### src/rtl/frame_receiver_pkg.sv
// Shared definitions for the serial frame receiver: FSM states, default sizes
// and the pointer-width helper used by the receiver and its output FIFO.
package frame_receiver_pkg;

  localparam int DEF_WIDTH = 8;
  localparam int DEF_DEPTH = 4;

  typedef enum logic [1:0] {
    S_IDLE   = 2'd0,
    S_SHIFT  = 2'd1,
    S_PARITY = 2'd2
  } state_e;

  // Index width for a structure of n entries; never below one bit.
  function automatic int ptr_w(input int n);
    return (n <= 2) ? 1 : $clog2(n);
  endfunction

endpackage

### src/rtl/frame_fifo.sv
// Output FIFO of the frame receiver: power-of-two depth, first-word-fall-through
// head, push accepted at full only when a pop happens on the same edge.
module frame_fifo
  import frame_receiver_pkg::*;
#(
  parameter int width = DEF_WIDTH,
  parameter int depth = DEF_DEPTH
) (
  input  logic             clk,
  input  logic             rst_n,
  input  logic             i_push,
  input  logic [width-1:0] i_data,
  input  logic             i_pop,
  output logic [width-1:0] o_data,
  output logic             o_full,
  output logic             o_empty,
  output logic             o_drop
);

  localparam int PW = ptr_w(depth);

  logic [width-1:0] r_mem [depth];
  logic [PW-1:0]    r_wr_ptr;
  logic [PW-1:0]    r_rd_ptr;
  logic [PW:0]      r_count;

  logic w_pop;
  logic w_push;

  assign o_empty = (r_count == '0);
  assign o_full  = (r_count == (PW+1)'(depth));
  assign w_pop   = i_pop && !o_empty;
  assign w_push  = i_push && (!o_full || w_pop);
  assign o_drop  = i_push && o_full && !w_pop;
  assign o_data  = o_empty ? '0 : r_mem[r_rd_ptr];

  // Pointers wrap naturally because depth is a power of two.
  always_ff @(posedge clk or negedge rst_n) begin
    if (!rst_n) begin
      r_wr_ptr <= '0;
      r_rd_ptr <= '0;
      r_count  <= '0;
    end else begin
      if (w_push) r_wr_ptr <= r_wr_ptr + PW'(1);
      if (w_pop)  r_rd_ptr <= r_rd_ptr + PW'(1);
      case ({w_push, w_pop})
        2'b10:   r_count <= r_count + (PW+1)'(1);
        2'b01:   r_count <= r_count - (PW+1)'(1);
        default: r_count <= r_count;
      endcase
    end
  end

  // NOTE: storage has no reset; o_data is masked while empty, so stale
  // contents are never observable and the array maps onto plain RAM.
  always_ff @(posedge clk) begin
    if (w_push) r_mem[r_wr_ptr] <= i_data;
  end

endmodule

### src/rtl/frame_receiver.sv
// Serial-to-parallel frame receiver (MSB first) feeding an output FIFO.
// Define FRAME_RECEIVER_PARITY_EN to require a trailing even-parity bit per frame.
module frame_receiver
  import frame_receiver_pkg::*;
#(
  parameter int width = DEF_WIDTH,
  parameter int depth = DEF_DEPTH
) (
  input  logic             clk,
  input  logic             rst_n,
  input  logic             sample_en,
  input  logic             serial_in,
  input  logic             frame_start,
  output logic [width-1:0] data_out,
  output logic             data_valid,
  input  logic             data_ready,
  output logic             full,
  output logic             overflow,
  output logic             parity_err
);

  localparam int CW = ptr_w(width);

  state_e           r_state;
  logic [CW-1:0]    r_cnt;
  logic [width-1:0] r_shift;
  logic             r_overflow;

  logic             w_sample;
  logic             w_last_bit;
  logic [width-1:0] w_word_next;
  logic             w_push;
  logic [width-1:0] w_push_data;
  logic             w_empty;
  logic             w_drop;

  assign w_sample    = sample_en && !frame_start;
  assign w_last_bit  = (r_state == S_SHIFT) && w_sample && (r_cnt == CW'(width - 1));
  assign w_word_next = {r_shift[width-2:0], serial_in};

`ifdef FRAME_RECEIVER_PARITY_EN
  localparam state_e AFTER_DATA = S_PARITY;

  logic w_par_done;
  logic w_par_ok;
  logic r_parity_err;

  // Even parity: data bits plus the parity bit must hold an even number of ones.
  assign w_par_done  = (r_state == S_PARITY) && w_sample;
  assign w_par_ok    = ~^{r_shift, serial_in};
  assign w_push      = w_par_done && w_par_ok;
  assign w_push_data = r_shift;
  assign parity_err  = r_parity_err;

  always_ff @(posedge clk or negedge rst_n) begin
    if (!rst_n) r_parity_err <= 1'b0;
    else        r_parity_err <= w_par_done && !w_par_ok;
  end
`else
  localparam state_e AFTER_DATA = S_IDLE;

  logic w_unused_msb;

  // The word is pushed straight from the shifter input, so its top bit is never read back.
  assign w_unused_msb = r_shift[width-1];
  assign w_push       = w_last_bit;
  assign w_push_data  = w_word_next;
  assign parity_err   = 1'b0;
`endif

  always_ff @(posedge clk or negedge rst_n) begin
    if (!rst_n) begin
      r_state <= S_IDLE;
      r_cnt   <= '0;
      r_shift <= '0;
    end else if (frame_start) begin
      r_state <= S_SHIFT;
      r_cnt   <= '0;
      r_shift <= '0;
    end else begin
      case (r_state)
        S_SHIFT: begin
          if (sample_en) begin
            r_shift <= w_word_next;
            if (w_last_bit) begin
              r_cnt   <= '0;
              r_state <= AFTER_DATA;
            end else begin
              r_cnt <= r_cnt + CW'(1);
            end
          end
        end
        S_PARITY: if (sample_en) r_state <= S_IDLE;
        default:  r_state <= S_IDLE;
      endcase
    end
  end

  always_ff @(posedge clk or negedge rst_n) begin
    if (!rst_n) r_overflow <= 1'b0;
    else        r_overflow <= r_overflow | w_drop;
  end

  frame_fifo #(
    .width (width),
    .depth (depth)
  ) u_fifo (
    .clk     (clk),
    .rst_n   (rst_n),
    .i_push  (w_push),
    .i_data  (w_push_data),
    .i_pop   (data_ready),
    .o_data  (data_out),
    .o_full  (full),
    .o_empty (w_empty),
    .o_drop  (w_drop)
  );

  assign data_valid = !w_empty;
  assign overflow   = r_overflow;

endmodule

### config.mk
export PLATFORM = asap7
export DESIGN_NAME = frame_receiver
export DESIGN_NICKNAME = d
export VERILOG_FILES = /design/src/rtl/frame_receiver_pkg.sv /design/src/rtl/frame_fifo.sv /design/src/rtl/frame_receiver.sv
export SDC_FILE = /design/constraint.sdc
export NUM_CORES = 1
export LEC_CHECK = 0
export ABC_AREA = 1
export BUFFER_PORTS_ARGS = -buffer_cell BUFx2_ASAP7_75t_R
export CAP_MARGIN = 20
export CORE_MARGIN = 1
export CORE_UTILIZATION = 30
export CORNER = WC
export DETAILED_ROUTE_END_ITERATION = 6
export PLACE_DENSITY_LB_ADDON = 0.05
export SYNTH_ARGS = -nofsm -noshare
export SYNTH_HDL_FRONTEND = slang
export SYNTH_HIERARCHICAL = 1
export SYNTH_MINIMUM_KEEP_SIZE = 0
export SYNTH_SLANG_ARGS = --single-unit
export TNS_END_PERCENT = 20
### constraint.sdc
# times in ps, capacitances in fF
create_clock -name clk -period 660 [get_ports clk]
set_input_delay 198 -clock clk [delete_from_list [all_inputs] [get_ports clk]]
set_output_delay 198 -clock clk [all_outputs]
set_load 5 [all_outputs]
Yosys cells after proc, flatten, opt, wreduce, memory -nomap -nowiden
Memory sizes are Yosys's and may differ from the RTL's.
Index checks and enable logic that the tools add are counted.
- flip-flop bits (word level): 20
- bits in writable memories: 32
- input bits: 6
- memories kept: 1
- memory list (name ; depth ; bits a word ; rd ports ; clocked after memory_dff ; write ports ; line ; source):
    u_fifo.r_mem ; 4 ; 8 ; 1 ; 0 ; 1 ; frame_fifo.sv:22 ; logic [width-1:0] r_mem [depth];
- $add $sub $neg: 5
- eq/ne operators: 9
- multiplexer cells: 16
- bitwise logic cells: 1
- reduce and logical (&&, ||, !) cells: 18
- operators by type and width (kind ; count):
    2-to-1 mux 7 bit ; 3
    2-to-1 mux 3 bit ; 4
    2-to-1 mux 2 bit ; 4
    2-to-1 mux 8 bit ; 1
    logical AND 1 bit ; 7
    adder 3 x 1 -> 3 bit (second input constant) ; 2
    == test 3 bit (second input constant) ; 2
    inequality test 3 bit (second input constant) ; 2
    one-hot mux 3 bit (2 select lines) ; 1
    nonzero test 2 bit ; 3
    adder 2 x 1 -> 2 bit (second input constant) ; 2
    == test 2 x 1 -> 1 bit (second input constant) ; 2
    == test 2 bit (second input constant) ; 2
    logical NOT 1 bit ; 4
    one-hot mux 2 bit (2 select lines) ; 1
    logical NOT 3 bit ; 1
    inequality test 3 x 2 -> 1 bit (second input constant) ; 1
    AND reduction 3 bit ; 1
    subtractor 3 x 1 -> 3 bit (second input constant) ; 1
    2-to-1 mux 1 bit ; 2
    AND reduction 2 bit ; 1
    logical OR 1 bit ; 1
    OR 1 bit ; 1

Longest topological paths before layout
- depth in word-level cells: 8
- depth in mapped cells: 10
- gate-level depth less buffers: 8

Modules after synthesis
Netlist, hierarchy kept.
- modules (own cells, without submodules) (module ; instances ; cells an instance ; area an instance (µm²)):
    frame_fifo ; 1 ; 198 ; 28.504
    frame_receiver ; 1 ; 61 ; 8.704

Worst setup path before layout
OpenSTA, ideal clock, no wires.
- kind: input -> register
- from: input port frame_start
- to: memory u_fifo/r_mem[2][6] (netlist bit)
- library setup time: 29.9 ps
- arrival: 550.1 ps
- data required time: 630.1 ps
- slack: 80.0 ps
- stages: 9
- buffers on the path: 2
- path through: INVx1 > AND4x1 > INVx1 > AOI21x1 > AND3x1 > BUFx6f > BUFx12f > NAND2x1 > OAI21x1
- cells in the longest elaborated chain, start to end: 7
- ends and longest elaborated chain (element ; line ; source):
    start, declared ; frame_receiver.sv:13 ; input logic frame_start,
    logical NOT 1 bit ; frame_receiver.sv:37 ; assign w_sample = sample_en && !frame_start;
    logical AND 1 bit ; frame_receiver.sv:37 ;
    logical AND 1 bit (2 in a row) ; frame_receiver.sv:38 ; assign w_last_bit = (r_state == S_SHIFT) && w_sample && (r_cnt == CW'(width - 1));
    via w_last_bit ; frame_receiver.sv:30 ; logic w_last_bit;
    logical AND 1 bit ; frame_fifo.sv:33 ; assign w_push = i_push && (!o_full || w_pop);
    2-to-1 mux 1 bit ; frame_fifo.sv:57 ; if (w_push) r_mem[r_wr_ptr] <= i_data;
    2-to-1 mux 1 bit (not written as such) ; frame_fifo.sv:57 ;
    end, declared ; frame_fifo.sv:22 ;
The timed path passes the listed nets, and every way through them passes these cells.

Final worst setup path
- from: register u_fifo.r_rd_ptr[1]
- to: output port data_out[4]
- cells in the longest elaborated chain, start to end: 2
- ends and longest elaborated chain (element ; line ; source):
    start, declared ; frame_fifo.sv:24 ; logic [PW-1:0] r_rd_ptr;
    start signal, assigned ; frame_fifo.sv:45 ; if (w_pop) r_rd_ptr <= r_rd_ptr + PW'(1);
    memory read (4 x 8 bit) ; -- ;
    2-to-1 mux 8 bit ; frame_fifo.sv:35 ; assign o_data = o_empty ? '0 : r_mem[r_rd_ptr];
    end, declared ; frame_receiver.sv:14 ; output logic [width-1:0] data_out,
No other way between the ends.

==> impl_metrics.yaml <==
sta:
  max_slew_margin_pct: 39.37
  setup_tns_ps: 0
  fin_crit_ps: 626.5
  min_period_over_period_pct: 94.92
  clock.fmax_mhz: 1596
  slew_violations: 0
  final.setup_skew_ps: 6.863
  rsz0062_at_grt: "no"
  worst_pin_slew_ps: 194.0
  hold_viol_final: 0
  final-setup-viol-count: 0
pwr:
  p_per_area_nw_per_um2: 5323
  vdd_drop_max_mv: 2.276
  power_w: 0.0002192
  p_leak_nw: 406.8
cts:
  cts_made_buffers: 5
  postCtsHoldBufs: 0
  postCtsSetupRepairBufs: 0
  cts-root-buf: "BUFx4"
  clk_path_buf_depth: 2
  htreeDepth: 2
  cts_tree: "done"
  cts.sinks: 51
  path_clk_slew_ps: 42
  worstSkewPairLatency_ps: 85
finish:
  final_layout_size_suffix_gt1_share_pct: 18.39
  area_growth_pct: 10.66
  diodes: 0
  nFillCells: 600
  nets: 304
  multi_input_area_sq_um: 17.70
  seqCellArea_sq_um: 16.53
synth:
  synth_flop_cell: "DFFHQNx1"
  synthTopCellsByCount: "NAND2x1, OAI21x1, AO21x1, DFFHQNx1, INVx1"
  yosysUniqueCellTypes: 24
  yosys_warnings: 33
  syn_area_per_cell_sq_um: 0.1437
  seq_area_frac_synth_pct: 44.44
  ys_ff_latch: 51
  post_synth_instance_area_sq_um: 37.21
  yosys.area.top_type: "DFFHQNx1"
  synth.top_cell.area_share_pct: 25.08
  postSynth.asyncResetShare_pct: 37.25
  syn_inst: 259
  synth_area_leaders: "DFFHQNx1, DFFASRHQNx1, OAI21x1, NAND2x1, AO21x1"
setup_path:
  worst_r2r_endpoint: "u_fifo/r_mem[3][2]"
  cpMaxStageDelayCell: "DFFASRHQNx1"
  worst-path-buf-inv: 2
  reg2reg_slack_ps: 173
  arrival_ps: 428
  cp.depth: 5
  crit_chain: "INVx1 > AO21x1 > AO21x1 > AOI21x1 > BUFx2"
  reg2reg_from: "r_state[0]"
  crit_path_frequent_cell: "AO21x1"
  rr_worst_depth: 8
  required_ps: 462
  crit_family: "buffers and inverters"
  critPathLaunchType: "flop"
  critical_path_class: "flop to primary output"
  slowest_delay_ps: 99
  crit_fanout: 17
  end_kind: "primary output"
route:
  drc_errors: 0
  drt_wl_total_microns: 658
  drt_iter0_drc: 34
  viasPerCell: 5.776
  routedWlPerCell_microns: 1.736
  drtAntennaViolNets: 0
  vias: 2189
  dr.pass1.iters: 4
min_path:
  hp-start: "u_fifo/r_mem[2][1]"
  hold_end: "u_fifo/r_mem[2][1]"
  hold_class: "flop to flop"
  hold_depth: 1
global_routing:
  grt_pass1_vias: 2116
  grt_first_pass_wirelength_mm: 1.076
  overflow: 0
  grt_use_total_pct: 4.931
  grt_max_degree: 20
run_status:
  status: "completed"
floorplan:
  rows: 40
  start_util_pct: 31.12
  die_y_microns: 13.14
  ioPinCount: 18
  coreArea_sq_um: 119.6
  dieArea_sq_um: 172.6
  dieWidth_microns: 13.14
place:
  place_hpwl_microns: 485.5
  place_congestion: 0.5161
  numPortBuffers: 16
run:
  cap_violations: 0
flip-flops by register name (all words and copies together) (netlist names):
signal and count:
overflow 1, r_cnt 3, r_shift 7, r_state 1
u_fifo/r_count 3, u_fifo/r_mem 32, u_fifo/r_rd_ptr 2, u_fifo/r_wr_ptr 2
worst register-to-register path, delay by kind of cell, from the launching register on:
family | cells | stage delay [ps]
flip-flops | 1 | 121
AND/OR/NAND/NOR | 4 | 191
buffers and inverters | 2 | 96
AO/OA/AOI/OAI | 2 | 58
routing by layer:
metal	wire [microns]	vias to the layer above	track usage, %
M1	-	901	-
M2	303	1221	12.05
M3	309	53	9.139
M4	32	14	1.582
M5	13	0	1.375
M6	0	0	0
M7	0	-	0
layout make-up:
cell class | instances | area share, %
tie | 20 | 2.125
timing repair buffer | 27 | 4.922
multi-input combinational | 171 | 42.99
clock buffer | 7 | 1.593
sequential | 51 | 40.16
inverter | 22 | 2.373
tap | 80 | 5.666
clock inverter | 1 | 0.1771
cells in the final DEF, fill, tap and decap left out, types with 5 or more instances in the layout:
| cell type | n |
|---|---|
| NAND2x1 | 45 |
| OAI21x1 | 45 |
| AO21x1 | 32 |
| DFFHQNx1 | 32 |
| BUFx2 | 25 |
| INVx1 | 21 |
| DFFASRHQNx1 | 19 |
| TIEHIx1 | 19 |
| AOI21x1 | 13 |
| NOR2x1 | 7 |
| XOR2x2 | 7 |
| AND3x1 | 6 |
| NOR2x2 | 5 |
| BUFx4 | 5 |
cells by family (layout without fill, tap and decap cells):
family | Yosys count | after routing | share of synthesized area [%]
AND/OR/NAND/NOR | 72 | 72 | 18.14
flip-flops | 51 | 51 | 44.44
other | 3 | 20 | 0.3527
AO/OA/AOI/OAI | 92 | 92 | 26.25
buffers and inverters | 34 | 57 | 7.798
XOR/XNOR | 7 | 7 | 3.017
worst max-delay path by stage:
| stage | start | to | slack [ps] |
|---|---|---|---|
| floorplan | frame_start | u_fifo/r_mem[2][6] | 80 |
| global placement | sample_en | u_fifo/r_count[0] | 55 |
| detailed placement | sample_en | u_fifo/r_count[0] | 51 |
| CTS | u_fifo/r_rd_ptr[1] | data_out[4] | 25 |
| global route | u_fifo/r_rd_ptr[1] | data_out[4] | 2 |
| finish | u_fifo/r_rd_ptr[1] | data_out[4] | 34 |
per-stage QoR:
step | area (sq um) | utilization (%) | instances | hold slack [ps] | setup WS [ps]
5_1_grt | 41.17 | 34.44 | 379 | 77.90 | 2.348
3_5_place_dp | 40.39 | 33.78 | 371 | 75.33 | 51.46
3_3_place_gp | 40.39 | 33.78 | 371 | 74.79 | 54.75
6_report | 41.17 | 34.44 | 379 | 74.65 | 33.53
4_1_cts | 41.17 | 34.44 | 379 | 75.35 | 25.13
2_1_floorplan | 37.95 | - | 276 | 72.78 | 80.02
power by group:
part	switching (W)	leakage [nW]	internal [W]	total [W]
registers	0.00000452	148	0.0000709	0.0000756
logic	0.0000644	247	0.0000431	0.000108
clock network	0.0000224	11.2	0.0000136	0.0000360
total	0.0000913	407	0.000128	0.000219
repair_timing:
action | in CTS | in global routing
resized for setup | 1 | 0
endpoints found under the hold margin | 0 | 0
setup endpoints to repair | 2 | 0
Power figures use the tool's default switching activity.
